===== config.mk =====
export PLATFORM = ihp-sg13g2
export DESIGN_NAME = phase_cycle_sequencer
export DESIGN_NICKNAME = d
export VERILOG_FILES = /design/src/rtl/phase_seq_pkg.sv /design/src/rtl/phase_table.sv /design/src/rtl/phase_cycle_sequencer.sv
export SDC_FILE = /design/constraint.sdc
export NUM_CORES = 1
export LEC_CHECK = 0
export ABC_CLOCK_PERIOD_IN_PS = 1700
export BUFFER_PORTS_ARGS = -buffer_cell sg13g2_buf_4
export CORE_MARGIN = 30
export CORE_UTILIZATION = 42
export DETAILED_ROUTE_END_ITERATION = 8
export MAX_ROUTING_LAYER = Metal4
export PLACE_DENSITY = 0.61
export SYNTH_ARGS = -nofsm -noshare
export SYNTH_HDL_FRONTEND = slang
export SYNTH_SLANG_ARGS = --single-unit

===== constraint.sdc =====
create_clock -name clk -period 1.7 [get_ports clk]
set_input_delay 0.34 -clock clk [delete_from_list [all_inputs] [get_ports clk]]
set_output_delay 0.34 -clock clk [all_outputs]
set_load 0.05 [all_outputs]

===== src/rtl/phase_seq_pkg.sv =====
// Shared types and helpers for the phase-cycle sequencer.
// Optional RX phase table is enabled elsewhere by PHASE_SEQ_RX_PHASE_EN.
package phase_seq_pkg;

  typedef enum logic {
    ST_IDLE = 1'b0,
    ST_RUN  = 1'b1
  } state_e;

  localparam logic [1:0] PH_0   = 2'd0;
  localparam logic [1:0] PH_90  = 2'd1;
  localparam logic [1:0] PH_180 = 2'd2;
  localparam logic [1:0] PH_270 = 2'd3;

  // A zero-length cycle still needs one step; anything past the table depth wraps at the table end.
  function automatic int clamp_len(input int len, input int max_steps);
    if (len <= 0) return 1;
    if (len > max_steps) return max_steps;
    return len;
  endfunction

endpackage


===== src/rtl/phase_table.sv =====
// Phase code register file: one write port, one combinational read port, async reset to 0.
// Instantiated once per phase table (TX, plus RX when PHASE_SEQ_RX_PHASE_EN is defined).
module phase_table #(
  parameter int DEPTH = 8,
  parameter int W     = 2,
  parameter int AW    = 3
) (
  input  logic          clk,
  input  logic          rst,
  input  logic          we,
  input  logic [AW-1:0] waddr,
  input  logic [W-1:0]  wdata,
  input  logic [AW-1:0] raddr,
  output logic [W-1:0]  rdata
);

  logic [W-1:0] mem_reg [DEPTH];

  always_ff @(posedge clk or posedge rst) begin
    if (rst) begin
      for (int i = 0; i < DEPTH; i++) mem_reg[i] <= '0;
    end else if (we) begin
      mem_reg[waddr] <= wdata;
    end
  end

  assign rdata = mem_reg[raddr];

endmodule


===== src/rtl/phase_cycle_sequencer.sv =====
// Steps through a programmable phase-cycle table once per scan, wrapping at a run-time length.
// Define PHASE_SEQ_RX_PHASE_EN to add a receiver-phase table and rx_phase output.
module phase_cycle_sequencer
  import phase_seq_pkg::*;
#(
  parameter int PHASE_W   = 2,
  parameter int MAX_STEPS = 8,
  localparam int AW       = $clog2(MAX_STEPS)
) (
  input  logic               clk,
  input  logic               rst,
  input  logic               wr_en,
  input  logic [AW-1:0]      wr_addr,
  input  logic [PHASE_W-1:0] wr_data,
  input  logic [AW:0]        cycle_len,
  input  logic               start,
  input  logic               advance,
  input  logic               stop,
  output logic [PHASE_W-1:0] active_phase,
  output logic [AW-1:0]      step_idx,
  output logic               running,
  output logic               cycle_done,
  output logic               wr_err
`ifdef PHASE_SEQ_RX_PHASE_EN
  ,
  input  logic [PHASE_W-1:0] wr_rx_data,
  output logic [PHASE_W-1:0] rx_phase
`endif
);

  state_e             state_reg, state_next;
  logic [AW:0]        len_reg, len_next;
  logic [AW-1:0]      step_reg, step_next;
  logic [PHASE_W-1:0] phase_reg, phase_next, tx_rd;
  logic               done_reg, done_next;
  logic               err_reg, err_next;
  logic               addr_ok, tbl_we, last_step;

  assign addr_ok   = ({1'b0, wr_addr} < (AW+1)'(MAX_STEPS));
  assign tbl_we    = wr_en && (state_reg == ST_IDLE) && addr_ok;
  assign last_step = ({1'b0, step_reg} == (len_reg - (AW+1)'(1)));

  phase_table #(.DEPTH(MAX_STEPS), .W(PHASE_W), .AW(AW)) u_tx_table (
    .clk   (clk),
    .rst   (rst),
    .we    (tbl_we),
    .waddr (wr_addr),
    .wdata (wr_data),
    .raddr (step_next),
    .rdata (tx_rd)
  );

  always_comb begin
    state_next = state_reg;
    len_next   = len_reg;
    step_next  = step_reg;
    done_next  = 1'b0;
    err_next   = wr_en && ((state_reg == ST_RUN) || !addr_ok);
    case (state_reg)
      ST_IDLE: begin
        // start wins over a coincident advance, which is simply not looked at here
        if (start) begin
          state_next = ST_RUN;
          len_next   = (AW+1)'(clamp_len(int'(cycle_len), MAX_STEPS));
          step_next  = '0;
        end
      end
      ST_RUN: begin
        if (stop) begin
          state_next = ST_IDLE;
          step_next  = '0;
        end else if (advance) begin
          if (last_step) begin
            step_next = '0;
            done_next = 1'b1;
          end else begin
            step_next = step_reg + AW'(1);
          end
        end
      end
      default: state_next = ST_IDLE;
    endcase
  end

  // Phase is looked up at the next step index so it lands in the same cycle as step_idx.
  assign phase_next = (state_next == ST_RUN) ? tx_rd : '0;

  always_ff @(posedge clk or posedge rst) begin
    if (rst) begin
      state_reg <= ST_IDLE;
      len_reg   <= '0;
      step_reg  <= '0;
      phase_reg <= '0;
      done_reg  <= 1'b0;
      err_reg   <= 1'b0;
    end else begin
      state_reg <= state_next;
      len_reg   <= len_next;
      step_reg  <= step_next;
      phase_reg <= phase_next;
      done_reg  <= done_next;
      err_reg   <= err_next;
    end
  end

  assign active_phase = phase_reg;
  assign step_idx     = step_reg;
  assign running      = (state_reg == ST_RUN);
  assign cycle_done   = done_reg;
  assign wr_err       = err_reg;

`ifdef PHASE_SEQ_RX_PHASE_EN
  logic [PHASE_W-1:0] rx_rd, rx_phase_reg;

  phase_table #(.DEPTH(MAX_STEPS), .W(PHASE_W), .AW(AW)) u_rx_table (
    .clk   (clk),
    .rst   (rst),
    .we    (tbl_we),
    .waddr (wr_addr),
    .wdata (wr_rx_data),
    .raddr (step_next),
    .rdata (rx_rd)
  );

  always_ff @(posedge clk or posedge rst) begin
    if (rst) rx_phase_reg <= '0;
    else     rx_phase_reg <= (state_next == ST_RUN) ? rx_rd : '0;
  end

  assign rx_phase = rx_phase_reg;
`endif

endmodule


===== ihp-sg13g2_excerpts/config.mk =====
# Some lines of ihp-sg13g2/config.mk
# The design's config.mk overrides what is set with ?=.
export DONT_USE_CELLS += \
sg13g2_lgcp_1 \
sg13g2_sighold \
sg13g2_slgcp_1 \
sg13g2_dfrbp_2
export CORE_MARGIN ?= 17.5
export PLACE_DENSITY ?= 0.65
export MIN_ROUTING_LAYER    ?= Metal2
export MAX_ROUTING_LAYER    ?= Metal5

===== ihp-sg13g2_excerpts/tech.lef =====
# Some lines of ihp-sg13g2/lef/sg13g2_tech.lef
LAYER Metal1
  TYPE ROUTING ;
  DIRECTION HORIZONTAL ;
  PITCH 0.42 ;
  WIDTH 0.16 ;
END Metal1
LAYER Metal2
  TYPE ROUTING ;
  DIRECTION VERTICAL ;
  PITCH 0.48 ;
  WIDTH 0.20 ;
END Metal2
LAYER Metal3
  TYPE ROUTING ;
  DIRECTION HORIZONTAL ;
  PITCH 0.42 ;
  WIDTH 0.20 ;
END Metal3
LAYER Metal4
  TYPE ROUTING ;
  DIRECTION VERTICAL ;
  PITCH 0.48 ;
  WIDTH 0.20 ;
END Metal4
LAYER Metal5
  TYPE ROUTING ;
  DIRECTION HORIZONTAL ;
  PITCH 0.42 ;
  WIDTH 0.20 ;
END Metal5
# Some lines of ihp-sg13g2/lef/sg13g2_stdcell.lef
SITE CoreSite
  CLASS CORE ;
  SIZE 0.48 BY 3.78 ;
END CoreSite

===== ihp-sg13g2_excerpts/setRC.tcl =====
# Some lines of ihp-sg13g2/setRC.tcl
# Resistance in kohm and capacitance in pF, per um of wire. Final timing uses extracted values instead.
set_layer_rc -layer Metal2 -resistance 2.53519E-03 -capacitance 1.69121E-04
set_layer_rc -layer Metal3 -resistance 1.54329E-03 -capacitance 1.82832E-04
set_layer_rc -layer Metal4 -resistance 6.31424E-04 -capacitance 1.66454E-04
set_layer_rc -layer Metal5 -resistance 6.84051E-04 -capacitance 8.57431E-05
set_wire_rc -signal -resistance 2.07259E-03 -capacitance 1.73072E-04
set_wire_rc -clock -resistance 2.48603E-03 -capacitance 1.44812E-04

===== ihp-sg13g2_excerpts/cells.lib =====
/* Parts of the Liberty data used for synthesis and timing (excerpt, values as in the source). It
   holds, for a selection of cell families, the type with the most total area after synthesis (run
   1). It also covers part of the worst setup path after synthesis (run 1). Delay tables are given
   for some arcs of that path. Everything else is left out. */
/* ihp-sg13g2/lib/sg13g2_stdcell_typ_1p20V_25C.lib */
library (sg13g2_stdcell_typ_1p20V_25C) {
  delay_model : table_lookup;
  capacitive_load_unit (1,pf);
  leakage_power_unit : "1pW";
  time_unit : "1ns";
  voltage_unit : "1V";
  nom_temperature : 25;
  nom_voltage : 1.2;
  operating_conditions (sg13g2_stdcell_typ_1p20V_25C) {
    process : 1;
    temperature : 25;
    voltage : 1.2;
  }
  lu_table_template (TIMING_DELAY_7x7ds1) {
    variable_1 : input_net_transition;
    variable_2 : total_output_net_capacitance;
  }
  cell (sg13g2_buf_8) {
    area : 23.5872;
    pin (X) {
      direction : "output";
      function : "A";
      max_capacitance : 2.4;
      timing () {
        related_pin : "A";
        timing_sense : positive_unate;
        timing_type : combinational;
        cell_rise (TIMING_DELAY_7x7ds1) {
          index_1 ("0.0186, 0.0966, 0.174, 0.3294, 0.6408, 1.263, 2.5074");
          index_2 ("0.001, 0.1872, 0.312, 0.5184, 0.864, 1.44, 2.4");
          values ( \
            "0.0558704, 0.128711, 0.172578, 0.244419, 0.365035, 0.565099, 0.898737", \
            "0.0936785, 0.167695, 0.211413, 0.283443, 0.403843, 0.604508, 0.938082", \
            "0.118276, 0.194256, 0.23788, 0.309986, 0.430223, 0.630608, 0.964049", \
            "0.153844, 0.234287, 0.277558, 0.348997, 0.468887, 0.668695, 1.00243", \
            "0.202884, 0.292883, 0.335451, 0.406911, 0.526009, 0.725633, 1.05896", \
            "0.269509, 0.377137, 0.419155, 0.489546, 0.608051, 0.806617, 1.13888", \
            "0.359444, 0.487487, 0.536873, 0.606497, 0.725066, 0.923544, 1.25452" \
          );
        }
      }
    }
    pin (A) {
      direction : "input";
      capacitance : 0.00856578;
    }
  }
  cell (sg13g2_dfrbpq_1) {
    area : 48.9888;
    cell_leakage_power : 510.516;
    pin (Q) {
      direction : "output";
      function : "IQ";
      max_capacitance : 0.3;
    }
    pin (CLK) {
      direction : "input";
      capacitance : 0.00276968;
    }
    pin (D) {
      direction : "input";
      capacitance : 0.00141962;
    }
    pin (RESET_B) {
      direction : "input";
      capacitance : 0.00508666;
    }
    ff (IQ,IQN) {
      clear : "RESET_B'";
      clocked_on : "CLK";
      next_state : "D";
    }
  }
  cell (sg13g2_mux2_1) {
    area : 18.144;
    cell_leakage_power : 246.339;
    pin (X) {
      direction : "output";
      function : "(!S*A0)+(S*A1)";
      max_capacitance : 0.3;
    }
    pin (A0) {
      direction : "input";
      capacitance : 0.00278055;
    }
    pin (A1) {
      direction : "input";
      capacitance : 0.00288461;
    }
    pin (S) {
      direction : "input";
      capacitance : 0.00505031;
    }
  }
  cell (sg13g2_o21ai_1) {
    area : 9.072;
    cell_leakage_power : 126.64;
    pin (Y) {
      direction : "output";
      function : "!((A1+A2)*B1)";
      max_capacitance : 0.3;
    }
    pin (A1) {
      direction : "input";
      capacitance : 0.00337155;
    }
    pin (A2) {
      direction : "input";
      capacitance : 0.0033406;
    }
    pin (B1) {
      direction : "input";
      capacitance : 0.00320963;
    }
  }
  cell (sg13g2_or3_1) {
    area : 12.7008;
    pin (X) {
      direction : "output";
      function : "(A+B+C)";
      max_capacitance : 0.3;
      timing () {
        related_pin : "A";
        timing_sense : positive_unate;
        timing_type : combinational;
        cell_rise (TIMING_DELAY_7x7ds1) {
          index_1 ("0.0186, 0.0966, 0.174, 0.3294, 0.6408, 1.263, 2.5074");
          index_2 ("0.001, 0.0234, 0.039, 0.0648, 0.108, 0.18, 0.3");
          values ( \
            "0.0645564, 0.132197, 0.175907, 0.247575, 0.367481, 0.566365, 0.897842", \
            "0.105442, 0.173477, 0.217147, 0.288899, 0.408647, 0.608101, 0.939378", \
            "0.133239, 0.202366, 0.245998, 0.317735, 0.437532, 0.636829, 0.968314", \
            "0.174046, 0.245745, 0.289029, 0.360503, 0.480099, 0.67908, 1.01067", \
            "0.231771, 0.310101, 0.353214, 0.424589, 0.543907, 0.742666, 1.07424", \
            "0.308918, 0.400592, 0.444142, 0.51498, 0.633435, 0.831727, 1.16281", \
            "0.411124, 0.523262, 0.569597, 0.641246, 0.760746, 0.959053, 1.28954" \
          );
        }
      }
    }
    pin (A) {
      direction : "input";
      capacitance : 0.00259423;
    }
    pin (B) {
      direction : "input";
      capacitance : 0.00252763;
    }
    pin (C) {
      direction : "input";
      capacitance : 0.00240308;
    }
  }
}

After elaboration in Yosys (flattened, before gate mapping):

Cells that the tools add are included.

* flip-flop bits (word level): 28
* latch bits: 0
* memory bits (writable): 0
* memory bits (read-only): 0
* input bits: 15
* output and inout port bits: 8
* word-level logic and storage cells: 59
* memories kept: 0

* add/subtract/negate cells: 2
* multipliers: 0
* divide/modulo/power cells: 0
* $lt $le $gt $ge: 5
* equality and inequality tests: 1
* shift operators: 0
* mux-type cells: 30
* bitwise operators: 3
* reductions and logical operators: 4

Operator list (count)
* bitwise mux 16 bit: 1
* 2-to-1 mux 1 bit: 14
* 2-to-1 mux 3 bit: 4
* 2-to-1 mux 4 bit: 3
* >= comparator 4 bit, second input constant: 2
* 2-to-1 mux 2 bit: 4
* NOT 3 -> 4 bit: 2
* binary-select mux 2 bit (select 3 bit): 1
* demux 2 bit (select 3 bit): 1
* one-hot mux 3 bit (2 select lines): 1
* equality test 3 x 4 -> 1 bit: 1
* > comparator 4 bit, second input constant: 1
* <= comparator 4 x 1 -> 1 bit, second input constant: 1
* less-than comparator 4 x 1 -> 1 bit, second input constant: 1
* subtractor 4 x 1 -> 4 bit, second input constant: 1
* adder 3 x 1 -> 3 bit, second input constant: 1
* logical AND 1 bit: 3
* one-hot mux 1 bit (2 select lines): 1
* AND reduction 2 bit: 1
* NOT 1 bit: 1

Logic depth before layout (Yosys ltp):

Gate-level depths: netlist (run 1).

* word-level depth: 11
* depth in mapped cells: 10
* depth with buffers taken out: 7

Modules after synthesis:

From an unflattened synthesis (run 1), not the netlist that was laid out.

* cells, all modules: 116
* area, all modules: 2525.6 µm²

By module, submodules not included
* phase_table: times used 1, cells an instance 52, area each 1382.6 µm², sequential area each 783.8 µm²
* phase_cycle_sequencer: times used 1, cells an instance 64, area each 1143.0 µm², sequential area each 587.9 µm²

Worst setup path after synthesis (run 1):

Ideal clock, no wire load.

* path kind: reg-to-reg
* from: reg step_reg[2] (netlist: step_idx[2])
* to: reg phase_reg[0] (netlist: active_phase[0])
* library setup time: 0.119 ns
* data arrival time: 1.345 ns
* required time: 1.581 ns
* path slack: 0.235 ns
* stages on the path, launching flop included: 11
* path buffers: 3
* period minus slack after synthesis: 1.465 ns
* cell sequence: dfrbpq_1 -> buf_8 -> or3_1 -> a21oi_1 -> or3_1 -> buf_4 -> a21o_1 -> buf_8 -> a221oi_1 -> a221oi_1 -> or2_1

* longest elaborated chain between the ends: 10
* elaborated cells between the ends (all ways): 12
* those cells by class: add/sub (1); eq/ne (1); mux (9); bitwise (1)

Ends and longest elaborated chain
* start: declaration: RTL line phase_cycle_sequencer.sv:33 `logic [AW-1:0] step_reg, step_next;`
* start signal: assignment: RTL line phase_cycle_sequencer.sv:99 `step_reg <= step_next;`
* adder 3 x 1 -> 3 bit or equality test 3 x 4 -> 1 bit (tied branches): RTL line phase_cycle_sequencer.sv:77, phase_cycle_sequencer.sv:41
* 2-to-1 mux 3 bit: RTL line phase_cycle_sequencer.sv:73 `if (last_step) begin`
* 2-to-1 mux 3 bit: RTL line phase_cycle_sequencer.sv:72 `end else if (advance) begin`
* 2-to-1 mux 3 bit: RTL line phase_cycle_sequencer.sv:69 `if (stop) begin`
* one-hot mux 3 bit (2 select lines) *: RTL line phase_cycle_sequencer.sv:59 `case (state_reg)`
* NOT 3 -> 4 bit (not written as such) *: RTL line phase_table.sv:27 `assign rdata = mem_reg[raddr];`
* binary-select mux 2 bit (select 3 bit) *: RTL line phase_table.sv:27
* 2-to-1 mux 2 bit (not written as such) * (2 in a row): RTL line phase_table.sv:27
* 2-to-1 mux 2 bit *: RTL line phase_cycle_sequencer.sv:86 `assign phase_next = (state_next == ST_RUN) ? tx_rd : '0;`
* named net phase_next[0]: RTL line phase_cycle_sequencer.sv:34 `logic [PHASE_W-1:0] phase_reg, phase_next, tx_rd;`
* end signal: assignment: RTL line phase_cycle_sequencer.sv:100 `phase_reg <= phase_next;`
* end: declaration: RTL line phase_cycle_sequencer.sv:34

The timed path passes the listed nets; every way through them passes the cells marked *. The select of a mux whose other input is x is not followed.
A chain may end at the register's enable or synchronous reset.

Worst setup path after layout (run 1):

* from: reg len_reg[1]
* to: reg phase_reg[0] (netlist: active_phase[0])

* longest elaborated chain between the ends: 11

Ends and longest elaborated chain
* start: declaration: RTL line phase_cycle_sequencer.sv:32 `logic [AW:0] len_reg, len_next;`
* start signal: assignment: RTL line phase_cycle_sequencer.sv:98 `len_reg <= len_next;`
* subtractor 4 x 1 -> 4 bit: RTL line phase_cycle_sequencer.sv:41 `assign last_step = ({1'b0, step_reg} == (len_reg - (AW+1)'(1)));`
* equality test 3 x 4 -> 1 bit: RTL line phase_cycle_sequencer.sv:41
* 2-to-1 mux 3 bit: RTL line phase_cycle_sequencer.sv:73
* 2-to-1 mux 3 bit: RTL line phase_cycle_sequencer.sv:72
* 2-to-1 mux 3 bit: RTL line phase_cycle_sequencer.sv:69
* one-hot mux 3 bit (2 select lines): RTL line phase_cycle_sequencer.sv:59
* NOT 3 -> 4 bit (not written as such): RTL line phase_table.sv:27
* binary-select mux 2 bit (select 3 bit): RTL line phase_table.sv:27
* 2-to-1 mux 2 bit (not written as such) (2 in a row): RTL line phase_table.sv:27
* 2-to-1 mux 2 bit: RTL line phase_cycle_sequencer.sv:86
* named net phase_next[0]: RTL line phase_cycle_sequencer.sv:34

The timed path passes the listed nets, and every way through them passes these cells. The select of a mux whose other input is x is not followed.

The excerpt's cells in the synthesized netlist (run 1):

Cells by type
* dfrbpq_1: count 28, area of all instances 1371.7 µm²
* mux2_1: count 17, area of all instances 308.4 µm²
* o21ai_1: count 13, area of all instances 117.9 µm²
* buf_8: count 3, area of all instances 70.8 µm²
* or3_1: count 2, area of all instances 25.4 µm²
* other types (24): count 90, area of all instances 887.0 µm²
* total: count 153, area of all instances 2781.2 µm²

Slew, load and delay along the worst setup path after synthesis (run 1):

Ideal clock, no wire load.

* path kind: reg-to-reg
* launch clock arrival: 0.0000 ns

Arc by arc
* dfrbpq_1: arc CLK to Q, transitions rise to rise, input slew 0.0000 ns, fanout 2, load capacitance 0.0587 pF, cell delay 0.3107 ns
* buf_8: arc A to X, transitions rise to rise, input slew 0.2446 ns, fanout 9, load capacitance 0.0262 pF, cell delay 0.1450 ns
* or3_1: arc A to X, transitions rise to rise, input slew 0.0369 ns, fanout 1, load capacitance 0.0031 pF, cell delay 0.0805 ns
* a21oi_1: arc A2 to Y, transitions rise to fall, input slew 0.0266 ns, fanout 1, load capacitance 0.0025 pF, cell delay 0.0530 ns
* or3_1: arc B to X, transitions fall to fall, input slew 0.0451 ns, fanout 1, load capacitance 0.0036 pF, cell delay 0.1462 ns
* buf_4: arc A to X, transitions fall to fall, input slew 0.0360 ns, fanout 7, load capacitance 0.0231 pF, cell delay 0.0861 ns
* a21o_1: arc A1 to X, transitions fall to fall, input slew 0.0330 ns, fanout 1, load capacitance 0.0084 pF, cell delay 0.1187 ns
* buf_8: arc A to X, transitions fall to fall, input slew 0.0441 ns, fanout 9, load capacitance 0.0262 pF, cell delay 0.0841 ns
* a221oi_1: arc B1 to Y, transitions fall to rise, input slew 0.0262 ns, fanout 1, load capacitance 0.0031 pF, cell delay 0.1168 ns
* a221oi_1: arc B2 to Y, transitions rise to fall, input slew 0.1094 ns, fanout 1, load capacitance 0.0025 pF, cell delay 0.0903 ns
* or2_1: arc A to X, transitions fall to fall, input slew 0.0713 ns, fanout 1, load capacitance 0.0014 pF, cell delay 0.1138 ns

* data arrival time: 1.3452 ns
* required time: 1.5807 ns
* path slack: 0.2355 ns

==> results of run 1 <==
[how the worst max path moves through the flow]
stage	start	end	slack, ps	cells after the start
floorplan	step_idx[2]	active_phase[0]	240	10
global placement	stop	active_phase[0]	260	9
detailed placement	stop	active_phase[0]	200	9
CTS	len_reg[1]	active_phase[0]	230	8
global route	step_idx[2]	active_phase[0]	130	8
finish	len_reg[1]	active_phase[0]	230	8
[layout make-up]
type / instances / area (um^2)
fillers: 369 / 3290
flip-flops and latches: 28 / 1370
multi-input cells: 118 / 1310
repair buffers: 31 / 385
clock buffers: 5 / 72.6
inverters: 3 / 16.3
[metal layers]
layer | vias to the layer above | routed length, um | track usage [%]
Metal2 | 516 | 2430 | 8.56
Metal5 | - | 0 | -
Metal3 | 45 | 2300 | 5.78
Metal1 | 640 | - | -
Metal4 | 0 | 312 | 0.229
[stage by stage]
stage	utilization (%)	hold slack (ps)	instance area (um^2)
floorplan	-	283	2780
global placement	47.8	312	3080
detailed placement	47.8	312	3080
CTS	49.0	294	3150
global route	49.0	282	3150
finish	49.0	297	3150
[cells in the mapped netlist]
master / n / area share [%]
sg13g2_a21o_1: 3 / 1.4
sg13g2_a21oi_1: 3 / 0.98
sg13g2_a21oi_2: 1 / 0.52
sg13g2_a221oi_1: 8 / 4.2
sg13g2_a22oi_1: 7 / 2.7
sg13g2_and2_1: 10 / 3.3
sg13g2_and4_1: 1 / 0.52
sg13g2_buf_4: 1 / 0.52
sg13g2_buf_8: 3 / 2.5
sg13g2_dfrbpq_1: 28 / 49
sg13g2_inv_1: 3 / 0.59
sg13g2_mux2_1: 17 / 11
sg13g2_mux2_2: 1 / 0.72
sg13g2_nand2_1: 13 / 3.4
sg13g2_nand2b_1: 9 / 2.9
sg13g2_nand3_1: 1 / 0.33
sg13g2_nand3b_1: 2 / 0.91
sg13g2_nand4_1: 1 / 0.39
sg13g2_nor2_1: 10 / 2.6
sg13g2_nor2_2: 1 / 0.39
sg13g2_nor2b_1: 5 / 1.6
sg13g2_nor2b_2: 1 / 0.46
sg13g2_nor3_1: 3 / 0.98
sg13g2_nor4_1: 2 / 0.78
sg13g2_o21ai_1: 13 / 4.2
sg13g2_or2_1: 2 / 0.65
sg13g2_or3_1: 2 / 0.91
sg13g2_xnor2_1: 1 / 0.52
sg13g2_xor2_1: 1 / 0.52
[cell families after synthesis]
| logic type | Yosys count | synth area share, % |
|---|---|---|
| AO/OA/AOI/OAI | 35 | 14.0 |
| flip-flops | 28 | 49.3 |
| AND/OR/NAND/NOR | 63 | 20.2 |
| buffers and inverters | 7 | 3.65 |
| multiplexers | 18 | 11.8 |
| XOR/XNOR | 2 | 1.04 |
[report_power, final]
part,switching [uW],internal [uW]
sequential,62.5,1080
combinational,149,165
clock,131,109
==> results by group, run 1 <==
Outcome
  – Outcome: finished clean

Floorplan
  – Number of placement rows: 21
  – Tapcells inserted: 0
  – Starting density of the core: 43.2%
  – Core region area: 6440 um^2
  – IO Pins: 23
  – Die footprint: 20,000 um^2
  – X dimension of the die: 141 um
  – Die Ht: 141 um

STA
  – Max-fanout violation count: 0
  – Total Neg Setup Slack: 0 ps
  – Maximum operating frequency: 0.679 GHz
  – Slew of the pin with the lowest slew margin: 309 ps
  – Unrepaired setup endpoints after global routing: no
  – Final clock skew: 3.50 ps
  – Number of pins exceeding their max-slew limit in the final report: 0
  – Total count of hold-check failures in the final report: 0
  – Ratio of final minimum period to clock period: 86.7%
  – Crit path setup slack, layout: 226 ps
  – Final min period: 1470 ps
  – Max_slew headroom: 87.7%
  – Final Setup Violations: 0

Drt
  – Post-detailed-route wirelength per cell: 27.2 um
  – 1st-pass router iterations: 4
  – DR DRC count: 0
  – First DRT Iteration DRCs: 68
  – Antenna-violating nets left: 0
  – Via count: 1,201
  – Via density per instance: 6.49
  – Aggregate routed wire length: 5.04 mm

Placement
  – Final HPWL DP: 4.20 mm
  – Gp weighted congestion: 0.657
  – Placed instance count: 180
  – Number of I/O port buffers: 22
  – Setup Slack @ Placement: 202 ps

Layout
  – Max FFs per register: 16
  – Diode insertion count for antenna repair: 0
  – Count of non-filler cells in the finished layout: 185
  – Most common cell after layout, fill and taps aside: sg13g2_dfrbpq_1
  – Net count, final: 202
  – Fraction of layout instances using a drive strength above 1: 16.8%
  – Synth-to-Final Area Change: 13.4%
  – Commonest non-fill, non-tap cells in the layout: 28 x sg13g2_dfrbpq_1, 27 x sg13g2_buf_4, 17 x sg13g2_mux2_1, 13 x sg13g2_nand2_1, 13 x sg13g2_o21ai_1

Setup path
  – Type of destination of the critical path: register
  – Worst-case reg-to-reg path depth: 8
  – Crit path DAT: 1560 ps
  – Startpoint type of the worst setup path: register
  – Crit path cell chain: or3_1 -> a21oi_1 -> or3_1 -> a21o_1 -> buf_1 -> a221oi_1 -> a221oi_1 -> or2_1
  – Worst Path Class, Setup: register to register
  – Worst-path maximum fanout: 7
  – Largest stage delay on the critical path: 250 ps
  – Dominant delay contributor by cell family on the critical path: compound AO/OA/AOI/OAI gates
  – FF-to-FF End: active_phase[0]
  – Cell with the biggest individual delay on the critical path: sg13g2_dfrbpq_1
  – Buffers and inverters on the worst path: 1
  – Startpoint of the lowest-slack register-to-register path: len_reg[1]
  – Slack of the worst reg-to-reg path: 230 ps
  – Critical path required time: 1780 ps

Synthesis
  – Mean cell area of the mapped netlist: 18.2 um^2
  – Post-synthesis cell count: 153
  – Total standard cell area after synthesis: 2780 um^2
  – Count of distinct cell types in the synthesized netlist: 29
  – Number of warning messages in the yosys log: 1
  – Register area share after synthesis: 49.3%
  – Number of nets in the synthesized netlist: 168
  – FF+latch count, synth: 28

Hold path
  – Worst hold path class: input pin to register
  – Hold path startpoint: wr_en
  – Endpoint of the worst hold-timing path: wr_err
  – Cell count of the worst hold path: 2

Global routing
  – Global-route wire length before repair: 7.83 mm
  – Leftover overflow at the end of global routing: 0
  – Pin count of the biggest net entering global routing: 9
  – Vias in the first global route: 1,226
  – Initial antenna violation count: 0
  – GR Util All Layers: 4.94%

Flow run
  – Number of max-cap violations: 0

Clock network
  – Number of CTS-inserted buffers: 5
  – H-tree lvl count: 2
  – Source-to-sink clock delay at the later pin of the worst-skew pair: 190 ps
  – TritonCTS clock tree: done
  – Number of cells upsized or downsized after cts: 0
  – Root Driver: sg13g2_buf_4
  – CTS hold repair buffers: 0
  – Num Clock Sinks: 28
  – Max Root-Sink Buffers: 2
  – Post-CTS Setup Bufs: 0
  – Clock transition time at the flip-flop clock pins of the worst setup and hold paths: 50 ps

Power and ir drop
  – Power density over the cells: 538 nW/um^2
  – VDD IR-drop max: 7330 uV
  – LEAKAGE: 0.224 uW
  – Overall power consumption: 1700 uW
Power figures use the tool's default switching activity.
==> inputs of run 2 (changes only) <==
- REMOVE_ABC_BUFFERS: not set -> 1
==> run 2 against run 1 <==
  * Maximum frequency grew 0.88%
  * First-iteration DRC count grew 12%
  * Register-to-register slack is essentially flat
  * Non-clock buffer count grew 1
  * Combinational power is essentially flat
  * Die area is the same
  * Clock-buffer cell count is the same
  * Via count grew 1.9%
  * Critical path depth is the same
  * Critical endpoint unchanged
  * Largest cell class unchanged
  * Largest power group unchanged
==> results by group, run 2 (synthesized netlist as in run 1, its figures left out) <==
STA
  – Total count of hold-check failures in the final report: 0 (unchanged)
  – Unrepaired setup endpoints after global routing: no (unchanged)
  – Max-fanout violation count: 0 (unchanged)
  – Final min period: 1460 ps (was 1470 ps)
  – Number of pins exceeding their max-slew limit in the final report: 0 (unchanged)
  – Max_slew headroom: 87.1% (was 87.7%)
  – Ratio of final minimum period to clock period: 85.9% (was 86.7%)
  – Maximum operating frequency: 0.685 GHz (was 0.679 GHz)
  – Final clock skew: 4.54 ps (was 3.50 ps)
  – Slew of the pin with the lowest slew margin: 323 ps (was 309 ps)
  – Total Neg Setup Slack: 0 ps (unchanged)
  – Final Setup Violations: 0 (unchanged)

Layout
  – Final-layout fill cell count: 370 (was 369)
  – Net count, final: 203 (was 202)
  – Diode insertion count for antenna repair: 0 (unchanged)
  – Synth-to-Final Area Change: 13.6% (was 13.4%)
  – Max FFs per register: 16 (unchanged)
  – Most common cell after layout, fill and taps aside: sg13g2_dfrbpq_1 (unchanged)
  – Post-Layout Inst Area: 3160 um^2 (was 3150 um^2)
  – Commonest non-fill, non-tap cells in the layout: 28 x sg13g2_dfrbpq_1, 27 x sg13g2_buf_4, 17 x sg13g2_mux2_1, 13 x sg13g2_nand2_1, 13 x sg13g2_o21ai_1 (unchanged)
  – Fraction of layout instances using a drive strength above 1: 16.7% (was 16.8%)
  – Utilization of the core after routing: 49.1% (was 49.0%)

Floorplan
  – Number of placement rows: 21 (unchanged)
  – Die footprint: 20,000 um^2 (unchanged)
  – Die Ht: 141 um (unchanged)
  – Tapcells inserted: 0 (unchanged)
  – IO Pins: 23 (unchanged)
  – Starting density of the core: 43.2% (unchanged)
  – Core region area: 6440 um^2 (unchanged)
  – X dimension of the die: 141 um (unchanged)

Placement
  – Final HPWL DP: 4.11 mm (was 4.20 mm)
  – Gp weighted congestion: 0.635 (was 0.657)
  – Number of I/O port buffers: 22 (unchanged)
  – Cell area after placement: 3090 um^2 (was 3080 um^2)

Hold path
  – Hold path startpoint: wr_en (unchanged)
  – Endpoint of the worst hold-timing path: wr_err (unchanged)
  – Cell count of the worst hold path: 2 (unchanged)
  – Worst hold path class: input pin to register (unchanged)

Global routing
  – Initial antenna violation count: 0 (unchanged)
  – Global-route wire length before repair: 7.78 mm (was 7.83 mm)
  – Pin count of the biggest net entering global routing: 9 (unchanged)
  – GR Util All Layers: 4.91% (was 4.94%)
  – Leftover overflow at the end of global routing: 0 (unchanged)
  – Vias in the first global route: 1,257 (was 1,226)

Setup path
  – Critical path required time: 1790 ps (was 1780 ps)
  – Worst-path maximum fanout: 7 (unchanged)
  – Startpoint of the lowest-slack register-to-register path: len_reg[0] (was len_reg[1])
  – Type of destination of the critical path: register (unchanged)
  – Worst Path Class, Setup: register to register (unchanged)
  – Startpoint type of the worst setup path: register (unchanged)
  – Crit path DAT: 1550 ps (was 1560 ps)
  – Worst-case reg-to-reg path depth: 8 (unchanged)
  – FF-to-FF End: active_phase[0] (unchanged)
  – Slack of the worst reg-to-reg path: 240 ps (was 230 ps)

Flow run
  – Number of max-cap violations: 0 (unchanged)

Clock network
  – H-tree lvl count: 2 (unchanged)
  – Max Root-Sink Buffers: 2 (unchanged)
  – Source-to-sink clock delay at the later pin of the worst-skew pair: 200 ps (was 190 ps)
  – Root Driver: sg13g2_buf_4 (unchanged)
  – Clock transition time at the flip-flop clock pins of the worst setup and hold paths: 50 ps (about the same)
  – Num Clock Sinks: 28 (unchanged)
  – CTS hold repair buffers: 0 (unchanged)
  – TritonCTS clock tree: done (unchanged)
  – Number of CTS-inserted buffers: 5 (unchanged)
  – Number of cells upsized or downsized after cts: 0 (unchanged)
  – Post-CTS Setup Bufs: 0 (unchanged)

Drt
  – Amount of wire on Metal4 after detailed routing: 261 um (was 312 um)
  – Via density per instance: 6.58 (was 6.49)
  – Aggregate routed wire length: 4.99 mm (was 5.04 mm)
  – Routed length on Metal3: 2.28 mm (was 2.30 mm)
  – 1st-pass router iterations: 4 (unchanged)
  – DR DRC count: 0 (unchanged)
  – Wire length the detailed router placed on Metal2: 2.45 mm (was 2.43 mm)
  – Antenna-violating nets left: 0 (unchanged)
  – Post-detailed-route wirelength per cell: 26.8 um (was 27.2 um)
  – First DRT Iteration DRCs: 76 (was 68)
  – Via count: 1,224 (was 1,201)

Power and ir drop
  – VDD IR-drop max: 3620 uV (was 7330 uV)
  – LEAKAGE: 0.224 uW (about the same)
  – Power density over the cells: 537 nW/um^2 (was 538 nW/um^2)

Outcome
  – Outcome: finished clean (unchanged)
[run 2: cell types whose count changed in the layout (fill, tap and decap cells not counted), sizes merged]
cell	previous run	this run
buf	36	37
[run 2: area by class of cell]
class	count	area, um^2	share of cell area [%]
sequential	28	1370	43.4
multi-input combinational	118	1310	41.4
timing repair buffer	32	392	12.4
clock buffer	5	72.6	2.30
inverter	3	16.3	0.517
[run 2: worst max-delay path by stage]
| stage | startpoint | end | slack (ps) | cells after the start |
|---|---|---|---|---|
| floorplan | step_idx[2] | active_phase[0] | 240 | 7 |
| global placement | stop | active_phase[1] | 260 | 9 |
| detailed placement | stop | active_phase[0] | 220 | 9 |
| CTS | len_reg[0] | active_phase[0] | 250 | 8 |
| global route | running | active_phase[0] | 130 | 8 |
| finish | len_reg[0] | active_phase[0] | 240 | 8 |
[run 2: critical path, cell delays in order (launching register included)]
cell and delay [ps]:
sg13g2_dfrbpq_1 260, sg13g2_or3_1 120, sg13g2_a21oi_1 60, sg13g2_or3_1 240
sg13g2_a21o_1 170, sg13g2_buf_1 130, sg13g2_a221oi_1 160, sg13g2_a221oi_1 110
sg13g2_or2_1 120
[run 2: power breakdown]
| part | total [uW] | internal (uW) | switching [uW] |
|---|---|---|---|
| logic | 312 | 165 | 147 |
| clock network | 242 | 109 | 133 |
| registers | 1140 | 1080 | 64.7 |
| total | 1700 | 1350 | 344 |
[run 2: metrics by stage]
step                      setup WS (ps)  hold slack, ps  total power [uW]  instances
final                               239             295              1700        186
after floorplan                     240             283              1360        149
after global placement              263             313              1470        181
after CTS                           254             290              1710        186
after global routing                132             290              1770        186
after detailed placement            218             313              1470        181
[run 2: metal layers]
layer	track usage, %	share of wire [%]	vias to the layer above
Metal5	-	0	-
Metal4	0.389	5.2	0
Metal3	5.78	46	43
Metal2	8.30	49	537
Metal1	-	-	644
==> inputs of run 3 (changes only) <==
- PLACE_DENSITY: 0.61 -> 0.62
- SYNTH_HIERARCHICAL: not set -> 1
==> run 3 against run 2 <==
  * Clock-buffer cell count is the same
  * Final cell count shrank 20%
  * Critical endpoint unchanged
  * Final area shrank 7.0%
  * Critical path type unchanged
==> results by group, run 3 <==
Placement
  – Final HPWL DP: 3.60 mm (was 4.11 mm)
  – Gp weighted congestion: 0.638 (was 0.635)
  – Setup Slack @ Placement: 158 ps (was 218 ps)
  – Number of I/O port buffers: 22 (unchanged)

Layout
  – Max FFs per register: 16 (unchanged)
  – Fraction of layout instances using a drive strength above 1: 20.3% (was 16.7%)
  – Diode insertion count for antenna repair: 0 (unchanged)
  – Most common cell after layout, fill and taps aside: sg13g2_dfrbpq_1 (unchanged)
  – Synth-to-Final Area Change: 16.4% (was 13.6%)
  – Net count, final: 165 (was 203)
  – Sequential cell area in the final layout: 1370 um^2 (unchanged)
  – Commonest non-fill, non-tap cells in the layout: 28 x sg13g2_dfrbpq_1, 27 x sg13g2_buf_4, 21 x sg13g2_mux2_1, 7 x sg13g2_nor2b_1 (was 28 x sg13g2_dfrbpq_1, 27 x sg13g2_buf_4, 17 x sg13g2_mux2_1, 13 x sg13g2_nand2_1, 13 x sg13g2_o21ai_1)
  – Final-layout fill cell count: 322 (was 370)
  – Area taken by multi-input logic gates: 1100 um^2 (was 1310 um^2)

Drt
  – Post-detailed-route wirelength per cell: 29.2 um (was 26.8 um)
  – Amount of wire on Metal4 after detailed routing: 62 um (was 261 um)
  – Aggregate routed wire length: 4.33 mm (was 4.99 mm)
  – Wire length the detailed router placed on Metal2: 2.13 mm (was 2.45 mm)
  – Antenna-violating nets left: 0 (unchanged)
  – DR DRC count: 0 (unchanged)
  – First DRT Iteration DRCs: 37 (was 76)
  – Via count: 957 (was 1,224)
  – 1st-pass router iterations: 4 (unchanged)
  – Via density per instance: 6.47 (was 6.58)
  – Routed length on Metal3: 2.13 mm (was 2.28 mm)

Global routing
  – Initial antenna violation count: 0 (unchanged)
  – Layer carrying the most global-route usage: Metal2 (unchanged)
  – Global-route wire length before repair: 6.70 mm (was 7.78 mm)
  – Vias in the first global route: 969 (was 1,257)
  – Leftover overflow at the end of global routing: 0 (unchanged)
  – Metal3 track utilization from global routing: 5.47% (was 5.78%)
  – GR Util All Layers: 4.34% (was 4.91%)
  – Global-route track usage on Metal4: 0% (was 0.389%)
  – Pin count of the biggest net entering global routing: 9 (unchanged)
  – Metal2 routing resource usage after global routing: 7.20% (was 8.30%)

Power and ir drop
  – VDD IR-drop max: 6290 uV (was 3620 uV)
  – LEAKAGE: 0.199 uW (was 0.224 uW)
  – Power density over the cells: 581 nW/um^2 (was 537 nW/um^2)

Floorplan
  – Die footprint: 18,900 um^2 (was 20,000 um^2)
  – X dimension of the die: 138 um (was 141 um)
  – Number of placement rows: 20 (was 21)
  – Starting density of the core: 43.2% (about the same)
  – IO Pins: 23 (unchanged)
  – Tapcells inserted: 0 (unchanged)
  – Core region area: 5840 um^2 (was 6440 um^2)
  – Die Ht: 138 um (was 141 um)

Setup path
  – Crit path DAT: 1610 ps (was 1550 ps)
  – Cell depth of the worst setup path: 7 (was 8)
  – Critical path required time: 1780 ps (was 1790 ps)
  – Cell with the biggest individual delay on the critical path: sg13g2_mux4_1 (was sg13g2_dfrbpq_1)
  – Worst-path maximum fanout: 5 (was 7)
  – Type of destination of the critical path: register (unchanged)
  – Buffers and inverters on the worst path: 0 (was 1)
  – Startpoint type of the worst setup path: register (unchanged)
  – Most used cell, CP: sg13g2_mux2_1
  – Largest stage delay on the critical path: 290 ps (was 260 ps)
  – Dominant delay contributor by cell family on the critical path: multiplexers (was compound AO/OA/AOI/OAI gates)
  – Worst Path Class, Setup: register to register (unchanged)
  – Crit path cell chain: xor2_1 -> mux2_1 -> and3_1 -> a21oi_1 -> mux4_1 -> mux2_1 -> and2_1 (was or3_1 -> a21oi_1 -> or3_1 -> a21o_1 -> buf_1 -> a221oi_1 -> a221oi_1 -> or2_1)
  – Worst-case reg-to-reg path depth: 7 (was 8)

Hold path
  – Cell count of the worst hold path: 2 (unchanged)
  – Worst hold path class: input pin to register (unchanged)

Clock network
  – Source-to-sink clock delay at the later pin of the worst-skew pair: 190 ps (was 200 ps)
  – Number of cells upsized or downsized after cts: 0 (unchanged)
  – Post-CTS Setup Bufs: 0 (unchanged)
  – CTS hold repair buffers: 0 (unchanged)
  – H-tree lvl count: 2 (unchanged)
  – Clock transition time at the flip-flop clock pins of the worst setup and hold paths: 50 ps (about the same)
  – Num Clock Sinks: 28 (unchanged)
  – Max Root-Sink Buffers: 2 (unchanged)
  – TritonCTS clock tree: done (unchanged)
  – Root Driver: sg13g2_buf_4 (unchanged)
  – Number of CTS-inserted buffers: 5 (unchanged)

STA
  – Final min period: 1530 ps (was 1460 ps)
  – Final clock skew: 4.33 ps (was 4.54 ps)
  – Ratio of final minimum period to clock period: 90.0% (was 85.9%)
  – Total count of hold-check failures in the final report: 0 (unchanged)
  – Final Setup Violations: 0 (unchanged)
  – Worst slack on hold paths: 304 ps (was 295 ps)
  – Number of pins exceeding their max-slew limit in the final report: 0 (unchanged)
  – Slew of the pin with the lowest slew margin: 261 ps (was 323 ps)
  – Max_slew headroom: 89.6% (was 87.1%)
  – Maximum operating frequency: 0.653 GHz (was 0.685 GHz)
  – Total Neg Setup Slack: 0 ps (unchanged)
  – Max-fanout violation count: 0 (unchanged)
  – Unrepaired setup endpoints after global routing: no (unchanged)
  – Crit path setup slack, layout: 169 ps (was 239 ps)

Synthesis
  – Register area share after synthesis: 54.3% (was 49.3%)
  – Number of warning messages in the yosys log: 4 (was 1)
  – Mean cell area of the mapped netlist: 21.8 um^2 (was 18.2 um^2)
  – Post-synthesis cell count: 116 (was 153)
  – Yosys top cell by area: sg13g2_dfrbpq_1 (unchanged)
  – Top_reg_cell synth: sg13g2_dfrbpq_1 (unchanged)
  – Count of distinct cell types in the synthesized netlist: 26 (was 29)
  – Dominant cells by area after synthesis: sg13g2_dfrbpq_1 54%, sg13g2_mux2_1 15%, sg13g2_mux4_1 6.0% (was sg13g2_dfrbpq_1 49%, sg13g2_mux2_1 11%, sg13g2_o21ai_1 4.2%)
  – Total standard cell area after synthesis: 2530 um^2 (was 2780 um^2)
  – Dominant cell by count in the synthesized netlist: sg13g2_dfrbpq_1 (unchanged)
  – Proportion of netlist area held by the largest area contributor: 54.3% (was 49.3%)
  – Most frequent cells after synthesis: 28 x sg13g2_dfrbpq_1, 21 x sg13g2_mux2_1, 7 x sg13g2_nor2b_1 (was 28 x sg13g2_dfrbpq_1, 17 x sg13g2_mux2_1, 13 x sg13g2_nand2_1, 13 x sg13g2_o21ai_1)
  – FF+latch count, synth: 28 (unchanged)

Flow run
  – Number of max-cap violations: 0 (unchanged)

Outcome
  – Outcome: finished clean (unchanged)
run 3: changes by cell type after synthesis, moves of 4 or more:
cell,change
sg13g2_nor2_1,-6
sg13g2_nand2b_1,-8
sg13g2_a22oi_1,-5
sg13g2_mux2_1,+4
sg13g2_a221oi_1,-8
sg13g2_and2_1,-7
sg13g2_mux4_1,+4
sg13g2_nand3_1,+4
sg13g2_o21ai_1,-7
sg13g2_nand2_1,-7
run 3: cell type report:
type                       count  area share [%]
timing repair buffer          28            12.4
clock buffer                   5            2.47
inverter                       6            1.11
multi-input combinational     81            37.3
sequential                    28            46.7
run 3: cell families after synthesis:
logic type / after synthesis / share of synthesized area (%)
flip-flops: 28 / 54.3
XOR/XNOR: 4 / 2.30
AND/OR/NAND/NOR: 41 / 15.8
multiplexers: 25 / 21.1
AO/OA/AOI/OAI: 11 / 4.24
buffers and inverters: 7 / 2.23
run 3: final timing paths:
| kind | endpoint | startpoint | slack, ps |
|---|---|---|---|
| min | wr_err | wr_en | 300 |
| min in group asynchronous | len_reg[1] | rst | 450 |
| max reg2reg | active_phase[0] | step_idx[1] | 170 |
| max | active_phase[0] | step_idx[1] | 170 |
| max in group asynchronous | wr_err | rst | 960 |
| min reg2reg | u_tx_table/mem_reg[15] | u_tx_table/mem_reg[15] | 320 |
run 3: routing by layer:
layer   vias up  part of all wire [%]
Metal1      514                     -
Metal2      428                    49
Metal3       15                    49
Metal4        0                   1.4
Metal5        -                     0
run 3: per-stage QoR:
stage / cells / util (%) / area, um^2 / power, uW
finish: 148 / 50.3 / 2940 / 1710
global route: 148 / 50.3 / 2940 / 1770
global placement: 143 / 49.1 / 2870 / 1490
detailed placement: 143 / 49.1 / 2870 / 1490
CTS: 148 / 50.3 / 2940 / 1720
floorplan: 115 / - / 2500 / 1380
run 3: power by group:
part	internal, uW	total (uW)	switching [uW]
clock	109	234	125
combinational	179	305	126
sequential	1100	1170	71.5
total	1380	1710	323
